### src/rtl/hazard_unit.sv
// hazard_unit: pipeline hazard control for a 5-stage core with a multi-cycle execute unit.
//   Forwarding: ForwardAE/ForwardBE pick the operand source for execute.
//     00 = register file, 01 = ResultW, 10 = ALUResultM.
//   Load-use:   StallF/StallD hold fetch/decode while a load in execute feeds decode.
//   Branch:     FlushD/FlushE drop the wrong-path instructions on a taken PCSrcE.
//   Multi-cycle: StallE holds execute for MC_LATENCY cycles, FlushM feeds bubbles into memory.
//     McDoneE marks the final execute cycle.
// Ports:
//   clk, reset                  rising-edge clock, synchronous active-high reset
//   Rs1D, Rs2D                  decode source registers
//   Rs1E, Rs2E, RdE             execute sources and destination
//   RdM, RdW                    memory / writeback destinations
//   RegWriteM, RegWriteW        destination-write enables
//   ResultSrcE0                 the instruction in execute is a load
//   PCSrcE                      taken branch/jump resolved in execute
//   MultiCycleE                 the instruction in execute is a multi-cycle op
//   ForwardAE, ForwardBE        operand selects
//   StallF, StallD, StallE      pipeline-register holds
//   FlushD, FlushE, FlushM      pipeline-register clears
//   McDoneE                     last execute cycle of a multi-cycle op
module hazard_unit #(
  parameter int unsigned word_width = 32,
  parameter int unsigned MC_LATENCY = 4
) (
  input  logic       clk,
  input  logic       reset,
  input  logic [4:0] Rs1D,
  input  logic [4:0] Rs2D,
  input  logic [4:0] Rs1E,
  input  logic [4:0] Rs2E,
  input  logic [4:0] RdE,
  input  logic [4:0] RdM,
  input  logic [4:0] RdW,
  input  logic       RegWriteM,
  input  logic       RegWriteW,
  input  logic       ResultSrcE0,
  input  logic       PCSrcE,
  input  logic       MultiCycleE,
  output logic [1:0] ForwardAE,
  output logic [1:0] ForwardBE,
  output logic       StallF,
  output logic       StallD,
  output logic       StallE,
  output logic       FlushD,
  output logic       FlushE,
  output logic       FlushM,
  output logic       McDoneE
);

  localparam int unsigned CntW = $clog2(MC_LATENCY) + 1;

  // Elaboration-time sanity checks on the parameters.
  if (MC_LATENCY < 2 || MC_LATENCY > 32) begin : g_bad_latency
    $error("hazard_unit: MC_LATENCY must be in 2..32");
  end
  if (word_width < 1) begin : g_bad_width
    $error("hazard_unit: word_width must be at least 1");
  end

  typedef enum logic [0:0] {IDLE, BUSY} state_t;

  state_t            r_state;
  state_t            w_state_next;
  logic [CntW-1:0]   r_cnt;
  logic [CntW-1:0]   w_cnt_next;
  logic              w_mc_stall;
  logic              w_mc_done;
  logic              w_lw_stall;
  logic [1:0]        w_fwd_a;
  logic [1:0]        w_fwd_b;

  always_ff @(posedge clk) begin
    if (reset) begin
      r_state <= IDLE;
      r_cnt   <= '0;
    end else begin
      r_state <= w_state_next;
      r_cnt   <= w_cnt_next;
    end
  end

  // The IDLE cycle that accepts the op counts as the first execute cycle, so BUSY
  // runs MC_LATENCY-1 more cycles: cnt counts down from MC_LATENCY-2 to 0.
  always_comb begin
    w_state_next = r_state;
    w_cnt_next   = r_cnt;
    w_mc_stall   = 1'b0;
    w_mc_done    = 1'b0;
    unique case (r_state)
      IDLE: begin
        if (MultiCycleE) begin
          w_mc_stall   = 1'b1;
          w_state_next = BUSY;
          w_cnt_next   = CntW'(MC_LATENCY - 2);
        end
      end
      BUSY: begin
        if (r_cnt != '0) begin
          w_mc_stall = 1'b1;
          w_cnt_next = r_cnt - CntW'(1);
        end else begin
          w_mc_done    = 1'b1;
          w_state_next = IDLE;
        end
      end
      default: w_state_next = IDLE;
    endcase
  end

  // Memory stage wins over writeback when both hold the register.
  always_comb begin
    w_fwd_a = 2'b00;
    if (RegWriteM && (RdM == Rs1E) && (Rs1E != 5'd0)) begin
      w_fwd_a = 2'b10;
    end else if (RegWriteW && (RdW == Rs1E) && (Rs1E != 5'd0)) begin
      w_fwd_a = 2'b01;
    end
  end

  always_comb begin
    w_fwd_b = 2'b00;
    if (RegWriteM && (RdM == Rs2E) && (Rs2E != 5'd0)) begin
      w_fwd_b = 2'b10;
    end else if (RegWriteW && (RdW == Rs2E) && (Rs2E != 5'd0)) begin
      w_fwd_b = 2'b01;
    end
  end

  assign w_lw_stall = ResultSrcE0 && (RdE != 5'd0) && ((Rs1D == RdE) || (Rs2D == RdE));

  // During reset the pipeline is held in a flushed, non-stalled condition.
  always_comb begin
    ForwardAE = w_fwd_a;
    ForwardBE = w_fwd_b;
    StallF    = w_lw_stall | w_mc_stall;
    StallD    = w_lw_stall | w_mc_stall;
    StallE    = w_mc_stall;
    FlushM    = w_mc_stall;
    FlushD    = PCSrcE;
    // A held execute stage must not be flushed, even by a load-use hazard.
    FlushE    = (w_lw_stall | PCSrcE) & ~w_mc_stall;
    McDoneE   = w_mc_done;
    if (reset) begin
      ForwardAE = 2'b00;
      ForwardBE = 2'b00;
      StallF    = 1'b0;
      StallD    = 1'b0;
      StallE    = 1'b0;
      FlushM    = 1'b0;
      FlushD    = 1'b1;
      FlushE    = 1'b1;
      McDoneE   = 1'b0;
    end
  end

endmodule

### config.mk
export PLATFORM = asap7
export DESIGN_NAME = hazard_unit
export DESIGN_NICKNAME = d
export VERILOG_FILES = /design/src/rtl/hazard_unit.sv
export SDC_FILE = /design/constraint.sdc
export NUM_CORES = 1
export LEC_CHECK = 0
export BUFFER_PORTS_ARGS = -buffer_cell BUFx2_ASAP7_75t_R
export CAP_MARGIN = 20
export CORE_MARGIN = 1
export CORE_UTILIZATION = 30
export CORNER = BC
export DETAILED_ROUTE_END_ITERATION = 12
export SLEW_MARGIN = 20
export SYNTH_ARGS = -nofsm -noshare
export SYNTH_HDL_FRONTEND = slang
export SYNTH_SLANG_ARGS = --single-unit
### constraint.sdc
# times in ps, capacitances in fF
create_clock -name clk -period 124 [get_ports clk]
set_input_delay 6.2 -clock clk [delete_from_list [all_inputs] [get_ports clk]]
set_output_delay 6.2 -clock clk [all_outputs]
set_load 2 [all_outputs]
==> results of run 1 <==
cells by family after synthesis:
| group | share of synthesized area [%] |
|---|---|
| AO/OA/AOI/OAI | 17.8 |
| XOR/XNOR | 37.1 |
| flip-flops | 10.8 |
| buffers and inverters | 6.60 |
| AND/OR/NAND/NOR | 27.8 |
worst min-delay path by stage:
stage                     start  endpoint  slack, ps  cells after the start
after floorplan           reset  r_cnt[1]         21                      2
after global placement    reset  r_cnt[1]         35                      3
after detailed placement  reset  r_cnt[1]         35                      3
after CTS                 reset  r_cnt[1]         10                      3
after global routing      reset  r_cnt[1]         10                      3
final                     reset  r_cnt[1]         10                      3
stage by stage:
stage / TNS (ps) / hold WS [ps] / utilization [%]
floorplan: -0.515 / 21.2 / -
detailed placement: -60.6 / 35.4 / 50.6
global route: -193 / 10.1 / 55.5
finish: -152 / 10.3 / 55.5
global placement: -58.5 / 35.3 / 50.6
CTS: -142 / 10.1 / 54.3
flip-flops by register name, indices dropped and copies added, names as in the netlist:
name     cells
r_cnt        3
r_state      1
per-layer routing:
metal / up-vias / GRT usage [%]
M6: 0 / 0
M5: 0 / 4.34
M7: - / 0
M4: 33 / 2.45
M3: 72 / 11.8
M1: 450 / -
M2: 540 / 9.34
power groups by stage:
stage	Clock, mW	Sequential, mW	Combinational, mW
CTS	0.0651	0.0543	0.178
finish	0.0645	0.0543	0.183
global placement	0	0.0569	0.161
detailed placement	0	0.0569	0.163
floorplan	0	0.0567	0.0962
global route	0.0669	0.0544	0.190
worst register-to-register path: cells and delay by family (launching register included):
family | cells | stage delay (ps)
compound gates | 2 | 40
buf+inv | 3 | 35
simple gates | 1 | 7
flops | 1 | 45
synth_stat cells (2+ instances only):
cell type	instances
NAND2x1	4
BUFx2	2
NOR2x1	5
OA21x2	2
OR5x1	5
AO21x1	2
AOI21x1	2
AOI22x1	2
AND5x1	2
OA211x2	6
INVx1	11
XOR2x2	10
XNOR2x2	15
DFFHQNx1	4
AND4x1	2
AND2x2	2
AND3x1	4
cell type report:
| class | instances | area share [%] |
|---|---|---|
| Clock buffer | 4 | 1.56 |
| Tap cell | 42 | 6.56 |
| Multi-Input combinational cell | 68 | 48.2 |
| Inverter | 11 | 2.65 |
| Sequential cell | 4 | 6.40 |
| Timing Repair Buffer | 73 | 34.7 |
what timing repair did:
| item | in CTS | in global routing |
|---|---|---|
| resized for setup | 26 | 6 |
| setup endpoints to repair | 10 | 11 |
| setup buffers | 5 | 1 |
| pin swaps | 8 | 4 |
==> summary.md, run 1 <==
| Metric | Value |
|---|---|
| Max Root-Sink Buffers | 2 |
| Core Rows | 21 |
| Critical-path top delay cell | DFFHQNx2 |
| Synth-to-layout area growth | 72.6% |
| Hpwl dp | 261 um |
| CP endpoint kind | output port |
| Routed M3 length | 138 um |
| Quantity of I/O buffers inserted on ports | 52 |
| Starting DRT DRC Count | 0 |
| Synth top area cells | XNOR2x2 (22%), XOR2x2 (15%), DFFHQNx1 (11%) |
| WS Path Type | reg -> out |
| Worst R2R Start | r_state |
| Post-Syn Area | 10.8 um^2 |
| Vias in the first global route | 1,194 |
| Main synth FF type | DFFHQNx1 |
| Buf/Inv on CP | 1 |
| FF-to-FF End | r_cnt[1] |
| Sw Pwr | 0.0892 mW |
| Sw frac | 29.6% |
| Wirelength, routed | 290 um |
| Final Hold Vio Count | 0 |
| Req. time, crit path | 118 ps |
| Syn. warnings | 1 |
| Drt pass-1 iters | 1 |
| Clk pwr share | 21.4% |
| Fill count | 185 |
| Die W | 8.01 um |
| PD cells | 16,100 mW/mm^2 |
| Most common cell after layout, fill and taps aside | BUFx2 |
| DP Area | 17.0 um^2 |
| Final Cycle Share | 120% |
| Arr. time, crit path | 143 ps |
| Min Tclk post-route | 149 ps |
| Root Buffer | BUFx2 |
| Cts-stage hold buffer count | 0 |
| Register Area | 1.20 um^2 |
| Status | finished, violations left |
| FF-to-FF setup slack | -14 ps |
| Clock latency on the worst-skew pair | 26 ps |
| Start point of the critical path | r_state |
| Final setup viols | 11 |
| Proportion of layout cells with a drive suffix above 1 | 74.4% |
| Peak VDD IR | 4520 uV |
| # placed instances | 192 |
| Worst reg2reg path depth | 6 |
| Synth Register Bits | 4 |
| Pint | 0.212 mW |
| HP Class | in -> reg |
| Critical Path Fanout Max | 4 |
| Critical path endpoint | FlushE |
| Max Slew Vio Count | 0 |
| Failing checks | negative setup slack |
| Worst setup margin | -25.1 ps |
| Distinct cells, synth | 23 |
| Ports | 53 |
| Clk sink count | 4 |
| Multi-input logic area | 9.00 um^2 |
| Final Skew | 1.63 ps |
| Largest area contributor in the netlist | XNOR2x2 |
| Seq/Total Area, Yosys | 10.8% |
| DRT antenna net count | 0 |
| Fin nets | 203 |
| Commonest non-fill, non-tap cells in the layout | BUFx2 (40), BUFx3 (28), XNOR2x2 (15), INVx1 (10), XOR2x2 (10) |
| Wire per inst | 1.44 um |
| Largest net degree at the start of global routing | 7 |
| Top Metal Used | M5 |
| Avg Cell Area, Syn | 0.126 um^2 |
| First-pass GRT wire length | 482 um |
| # diodes | 0 |
| Die area | 64.1 um^2 |
| M2 WL | 95 um |
| Via Count | 1,095 |
| Crit path depth | 5 |
| Pleak | 13.3 nW |
| Average vias per placed instance | 5.42 |
| Async SR Flop Fraction | 0% |
| Die Y | 8.01 um |
| Slew @ Worst Pin | 22.2 ps |
| Crit path largest cell delay | 46 ps |
| RD Place Congestion | 0.503 |
| CP delay by family, top | flip-flops |
| Synthesized Nets | 128 |
| CTS buffer count | 3 |
| CTS tree | built |
| Power after layout | 0.302 mW |
| GRT Total Usage | 5.68% |
| Area share of the largest cell type after synthesis | 22.2% |
| Combinational Power Share | 60.6% |
| RSZ-0062 raised after global routing | true |
| Startpoint types | flop |
| Grt total ovfl | 0 |
| Reg power frac | 18.0% |
| DRC | 0 |
| Clock Pin Slew Worst Setup and Hold Paths | 9 ps |
| Cell Chain, Critical Path | NAND2x1 > OA21x2 > NOR2x2 > AOI21x1 > BUFx3 |
| Final instance area | 18.7 um^2 |
| M4 routed WL | 24 um |
| MaxCap Viol Count | 0 |
| Non-filler cells, final | 202 |
| Mapped Cells | 86 |
| Initial core utilization | 32.1% |
| Max Freq | 6710 MHz |
| Normalized max-slew margin | 93.1% |
| Pre-CTS WS | -15.8 ps |
| Max H-tree Level | 1 |
| Core area | 33.7 um^2 |
Note: power is estimated with default switching activity, not from simulation.
==> run 2, diff against run 1 <==
==> constraint.sdc (replaced) <==
# times in ps, capacitances in fF
create_clock -name clk -period 133 [get_ports clk]
set_input_delay 13.3 -clock clk [delete_from_list [all_inputs] [get_ports clk]]
set_output_delay 13.3 -clock clk [all_outputs]
set_load 2 [all_outputs]
==> run 2 against run 1 <==
The run still ends with negative setup slack unresolved. Power down 4.6%. Non-clock buffer count rose by 7. Sequential power down 7.6%.
==> summary.md, run 2 (synthesis results as in run 1) <==
| Metric | Value |
|---|---|
| MaxCap Viol Count | 0 |
| Vias in the first global route | 1,239 |
| Die W | 8.01 um |
| Status | finished, violations left |
| Slew @ Worst Pin | 23.3 ps |
| DRT antenna net count | 0 |
| Core area | 33.7 um^2 |
| Fin util | 58.3% |
| Final hold slack | 16.3 ps |
| Final Cycle Share | 119% |
| Final Hold Vio Count | 0 |
| # diodes | 0 |
| Max Root-Sink Buffers | 2 |
| Hpwl dp | 266 um |
| Wirelength, routed | 305 um |
| Multi-input logic area | 9.17 um^2 |
| Arr. time, crit path | 145 ps |
| Clk sink count | 4 |
| Regs by FF count | r_cnt: 3 flops, r_state: 1 flops |
| Final Skew | 1.61 ps |
| Critical Path Fanout Max | 4 |
| Peak VDD IR | 5080 uV |
| Reg power frac | 17.5% |
| Largest net degree at the start of global routing | 7 |
| Grt total ovfl | 0 |
| Worst reg2reg path depth | 5 |
| PD cells | 14,600 mW/mm^2 |
| Worst setup margin | -25.3 ps |
| Ports | 53 |
| HP Class | in -> reg |
| Startpoint types | flop |
| Register Area | 1.18 um^2 |
| CTS buffer count | 3 |
| Max Freq | 6320 MHz |
| Max reg flops | 3 |
| Fin nets | 210 |
| Clk pwr share | 20.8% |
| GRT Total Usage | 5.97% |
| Via Count | 1,107 |
| Sw Pwr | 0.0844 mW |
| Synth-to-layout area growth | 81.5% |
| Starting DRT DRC Count | 2 |
| Sw frac | 29.4% |
| Normalized max-slew margin | 92.7% |
| RD Place Congestion | 0.503 |
| Drt pass-1 iters | 4 |
| Initial core utilization | 32.1% |
| Final setup viols | 10 |
| Average vias per placed instance | 5.30 |
| Hold Path Depth | 3 |
| WS Path Type | reg -> out |
| Quantity of I/O buffers inserted on ports | 52 |
| Pleak | 14.2 nW |
| Fill count | 176 |
| Req. time, crit path | 120 ps |
| Root Buffer | BUFx2 |
| CTS tree | built |
| Commonest non-fill, non-tap cells in the layout | BUFx2 (38), BUFx3 (36), XNOR2x2 (15), INVx1 (10), XOR2x2 (10) |
| RSZ-0062 raised after global routing | true |
| Top reg by flops | r_cnt |
| Max Slew Vio Count | 0 |
| Core Rows | 21 |
| Clock Pin Slew Worst Setup and Hold Paths | 7 ps |
| Combinational Power Share | 61.8% |
| Min Tclk post-route | 158 ps |
| CP endpoint kind | output port |
| Proportion of layout cells with a drive suffix above 1 | 75.4% |
| Failing checks | negative setup slack |
| First-pass GRT wire length | 509 um |
| Max H-tree Level | 1 |
| Clock latency on the worst-skew pair | 26 ps |
| Wire per inst | 1.46 um |
| Pint | 0.203 mW |
| DRC | 0 |
| Die area | 64.1 um^2 |
| Most common cell after layout, fill and taps aside | BUFx2 |
| Die Y | 8.01 um |
==> run 2: power by group through the flow <==
stage / sequential [mW] / combinational (mW) / clock (mW)
floorplan: 0.0529 / 0.0896 / 0
detailed placement: 0.0516 / 0.160 / 0
global route: 0.0502 / 0.184 / 0.0637
finish: 0.0502 / 0.178 / 0.0597
CTS: 0.0504 / 0.177 / 0.0602
global placement: 0.0516 / 0.159 / 0
==> run 2: stage by stage <==
stage          cells  cell area, um^2  worst slack, ps  total power [mW]  setup TNS [ps]
2_1_floorplan     86             10.9             2.71             0.142               0
3_3_place_gp     199             17.7            -20.4             0.211           -73.3
3_5_place_dp     199             17.7            -21.5             0.212           -78.0
4_1_cts          209             19.5            -24.3             0.288            -147
5_1_grt          209             19.6            -29.2             0.298            -187
6_report         209             19.6            -25.3             0.288            -150
==> run 2: layout make-up <==
cell class	count	share of cell area, %
multi-input cells	68	46.7
well taps	42	6.24
inverters	11	2.60
repair buffers	80	37.0
clock buffers	4	1.48
flip-flops and latches	4	6.01
==> run 2: worst paths after layout <==
check	end	slack [ps]	from
setup / recovery	FlushE	-25	r_cnt[1]
hold / removal	r_cnt[1]	16	reset
setup reg to reg	r_cnt[1]	-7	r_state
hold reg to reg	r_cnt[2]	62	r_state
==> run 2: what timing repair did <==
item | 4_1_cts | 5_1_grt
setup buffers | 6 | 1
resized for setup | 33 | 6
hold buffers | 0 | 0
pin swaps | 12 | 6
setup endpoints to repair | 10 | 11
==> run 2: per-layer routing <==
| metal | global-route usage, % | vias up | wire [um] |
|---|---|---|---|
| M1 | - | 464 | - |
| M2 | 10.6 | 545 | 102 |
| M3 | 12.4 | 67 | 149 |
| M4 | 2.77 | 31 | 24 |
| M5 | 3.55 | 0 | 29 |
| M6 | 0 | 0 | 0 |
| M7 | 0 | - | 0 |
==> run 2: worst max-delay path, cell delays in order, from the launching register on <==
cell and delay [ps]:
DFFHQNx1 41, AND3x1 20, OA21x2 20, NOR2x2 11, AOI21x1 11, BUFx3 15
==> run 3, diff against run 2 <==
==> constraint.sdc (replaced) <==
# times in ps, capacitances in fF
create_clock -name clk -period 140 [get_ports clk]
set_input_delay 14 -clock clk [delete_from_list [all_inputs] [get_ports clk]]
set_output_delay 14 -clock clk [all_outputs]
set_load 2 [all_outputs]
==> run 3 against run 2 <==
Largest cell class unchanged. Worst setup slack improved by 9.6 ps. Critical path depth unchanged. Non-clock buffer count down 6. The run still ends with negative setup slack unresolved. Power decreased by 10%. Final area decreased by 4.4%. Critical endpoint is now StallD. Register-to-register slack improved by 9 ps. Core utilization shrank 2.6 points.
==> summary.md, run 3 (synthesis results as in run 1) <==
| Metric | Value |
|---|---|
| Status | finished, violations left |
| Failing checks | negative setup slack |
| # placed instances | 194 |
| Min Tclk post-route | 156 ps |
| Largest net degree at the start of global routing | 7 |
| Non-filler cells, final | 202 |
| WS Path Type | reg -> out |
| Buf/Inv on CP | 2 |
| Combinational Power Share | 64.1% |
| CP endpoint kind | output port |
| Normalized max-slew margin | 92.2% |
| Root Buffer | BUFx2 |
| Cell Chain, Critical Path | AND3x1 > OA21x2 > BUFx3 > AOI21x1 > BUFx3 |
| Clk pwr share | 17.6% |
| M2 WL | 102 um |
| Peak VDD IR | 4280 uV |
| CTS tree | built |
| Pre-CTS WS | -16.6 ps |
| MaxCap Viol Count | 0 |
| Sw frac | 30.2% |
| Average vias per placed instance | 5.37 |
| Req. time, crit path | 126 ps |
| Synth-to-layout area growth | 73.6% |
| Top reg by flops | r_cnt |
| Die Y | 8.01 um |
| Most common cell after layout, fill and taps aside | BUFx2 |
| Drt pass-1 iters | 2 |
| Crit path largest cell delay | 38 ps |
| Max H-tree Level | 1 |
| Sw Pwr | 0.0781 mW |
| Final Skew | 0.871 ps |
| PD cells | 13,800 mW/mm^2 |
| Fin util | 55.8% |
| Wirelength, routed | 299 um |
| Clock latency on the worst-skew pair | 25 ps |
| Starting DRT DRC Count | 10 |
| Quantity of I/O buffers inserted on ports | 52 |
| First-pass GRT wire length | 515 um |
| RD Place Congestion | 0.498 |
| Critical-path top delay cell | DFFHQNx1 |
| Max Slew Vio Count | 0 |
| Slew @ Worst Pin | 25.1 ps |
| M4 routed WL | 24 um |
| Clk sink count | 4 |
| CP delay by family, top | flip-flops |
| Clock Pin Slew Worst Setup and Hold Paths | 7 ps |
| Via Count | 1,084 |
| Most used cell, CP | BUFx3 |
| Regs by FF count | r_cnt: 3 flops, r_state: 1 flops |
| Pint | 0.180 mW |
| Pleak | 13.3 nW |
| Hpwl dp | 269 um |
| Commonest non-fill, non-tap cells in the layout | BUFx2 (38), BUFx3 (30), XNOR2x2 (15), INVx1 (11), XOR2x2 (10) |
| Final instance area | 18.8 um^2 |
| Die W | 8.01 um |
| Setup TNS | -84.0 ps |
| Vias in the first global route | 1,187 |
| DP Area | 17.1 um^2 |
| DRT antenna net count | 0 |
| Final Cycle Share | 111% |
| Initial core utilization | 32.1% |
| Max Root-Sink Buffers | 2 |
| Die area | 64.1 um^2 |
| Proportion of layout cells with a drive suffix above 1 | 73.8% |
| GRT Total Usage | 6.10% |
| DRC | 0 |
| Worst setup margin | -15.7 ps |
| Wire per inst | 1.48 um |
| Startpoint types | flop |
| # diodes | 0 |
| Ports | 53 |
| Reg power frac | 18.3% |
| Fill count | 197 |
| CTS buffer count | 3 |
| Max Freq | 6420 MHz |
| Core area | 33.7 um^2 |
| Routed M3 length | 143 um |
| Core Rows | 21 |
| Final Hold Vio Count | 0 |
| HP Class | in -> reg |
| Arr. time, crit path | 142 ps |
| Final setup viols | 8 |
| FF-to-FF setup slack | 2 ps |
| Grt total ovfl | 0 |
| RSZ-0062 raised after global routing | true |
| Fin nets | 204 |
| Max reg flops | 3 |
| Critical Path Fanout Max | 2 |
-- run 3: worst paths after layout --
path,start,to,depth (start not counted)
worst max-delay path,r_cnt[1],StallD,5
worst min-delay path,reset,r_cnt[1],3
worst max register to register,r_state,r_cnt[1],5
worst min register to register,r_state,r_state,2
-- run 3: worst reg2reg max path, delay by kind of cell (launching register included) --
family | cells | stage delay [ps]
compound gates | 1 | 28
buf+inv | 2 | 31
simple gates | 2 | 28
flops | 1 | 41
-- run 3: layer usage --
layer | up-vias | share of wire, % | track usage, %
M4 | 32 | 8.0 | 2.77
M3 | 69 | 48 | 12.7
M6 | 0 | 0 | 0
M1 | 451 | - | -
M7 | - | 0 | 0
M2 | 532 | 34 | 10.8
M5 | 0 | 9.7 | 3.69
-- run 3: what timing repair did --
| item | 4_1_cts | 5_1_grt |
|---|---|---|
| pin swaps | 6 | 5 |
| setup buffers | 4 | 1 |
| setup endpoints to repair | 9 | 10 |
| cloned | 0 | 0 |
| hold buffers | 0 | 0 |
| resized for setup | 29 | 6 |
-- run 3: stage by stage --
stage	hold slack, ps	total power, mW
5_1_grt	17.3	0.267
4_1_cts	16.5	0.255
3_3_place_gp	42.1	0.194
6_report	17.2	0.258
2_1_floorplan	28.0	0.134
3_5_place_dp	42.3	0.195
-- run 3: final cells by class --
type | instances | area (um^2) | area share [%]
Timing Repair Buffer | 74 | 6.46 | 34.4
Multi-Input combinational cell | 68 | 9.23 | 49.1
Clock buffer | 3 | 0.219 | 1.16
Inverter | 11 | 0.481 | 2.56
Tap cell | 42 | 1.22 | 6.52
Sequential cell | 4 | 1.17 | 6.21
-- run 3: power groups by stage --
stage                     clock [mW]  sequential [mW]  combinational, mW
final                         0.0454           0.0473              0.166
after global routing          0.0481           0.0474              0.171
after global placement             0           0.0487              0.145
after CTS                     0.0458           0.0473              0.162
after floorplan                    0           0.0500             0.0842
after detailed placement           0           0.0488              0.146
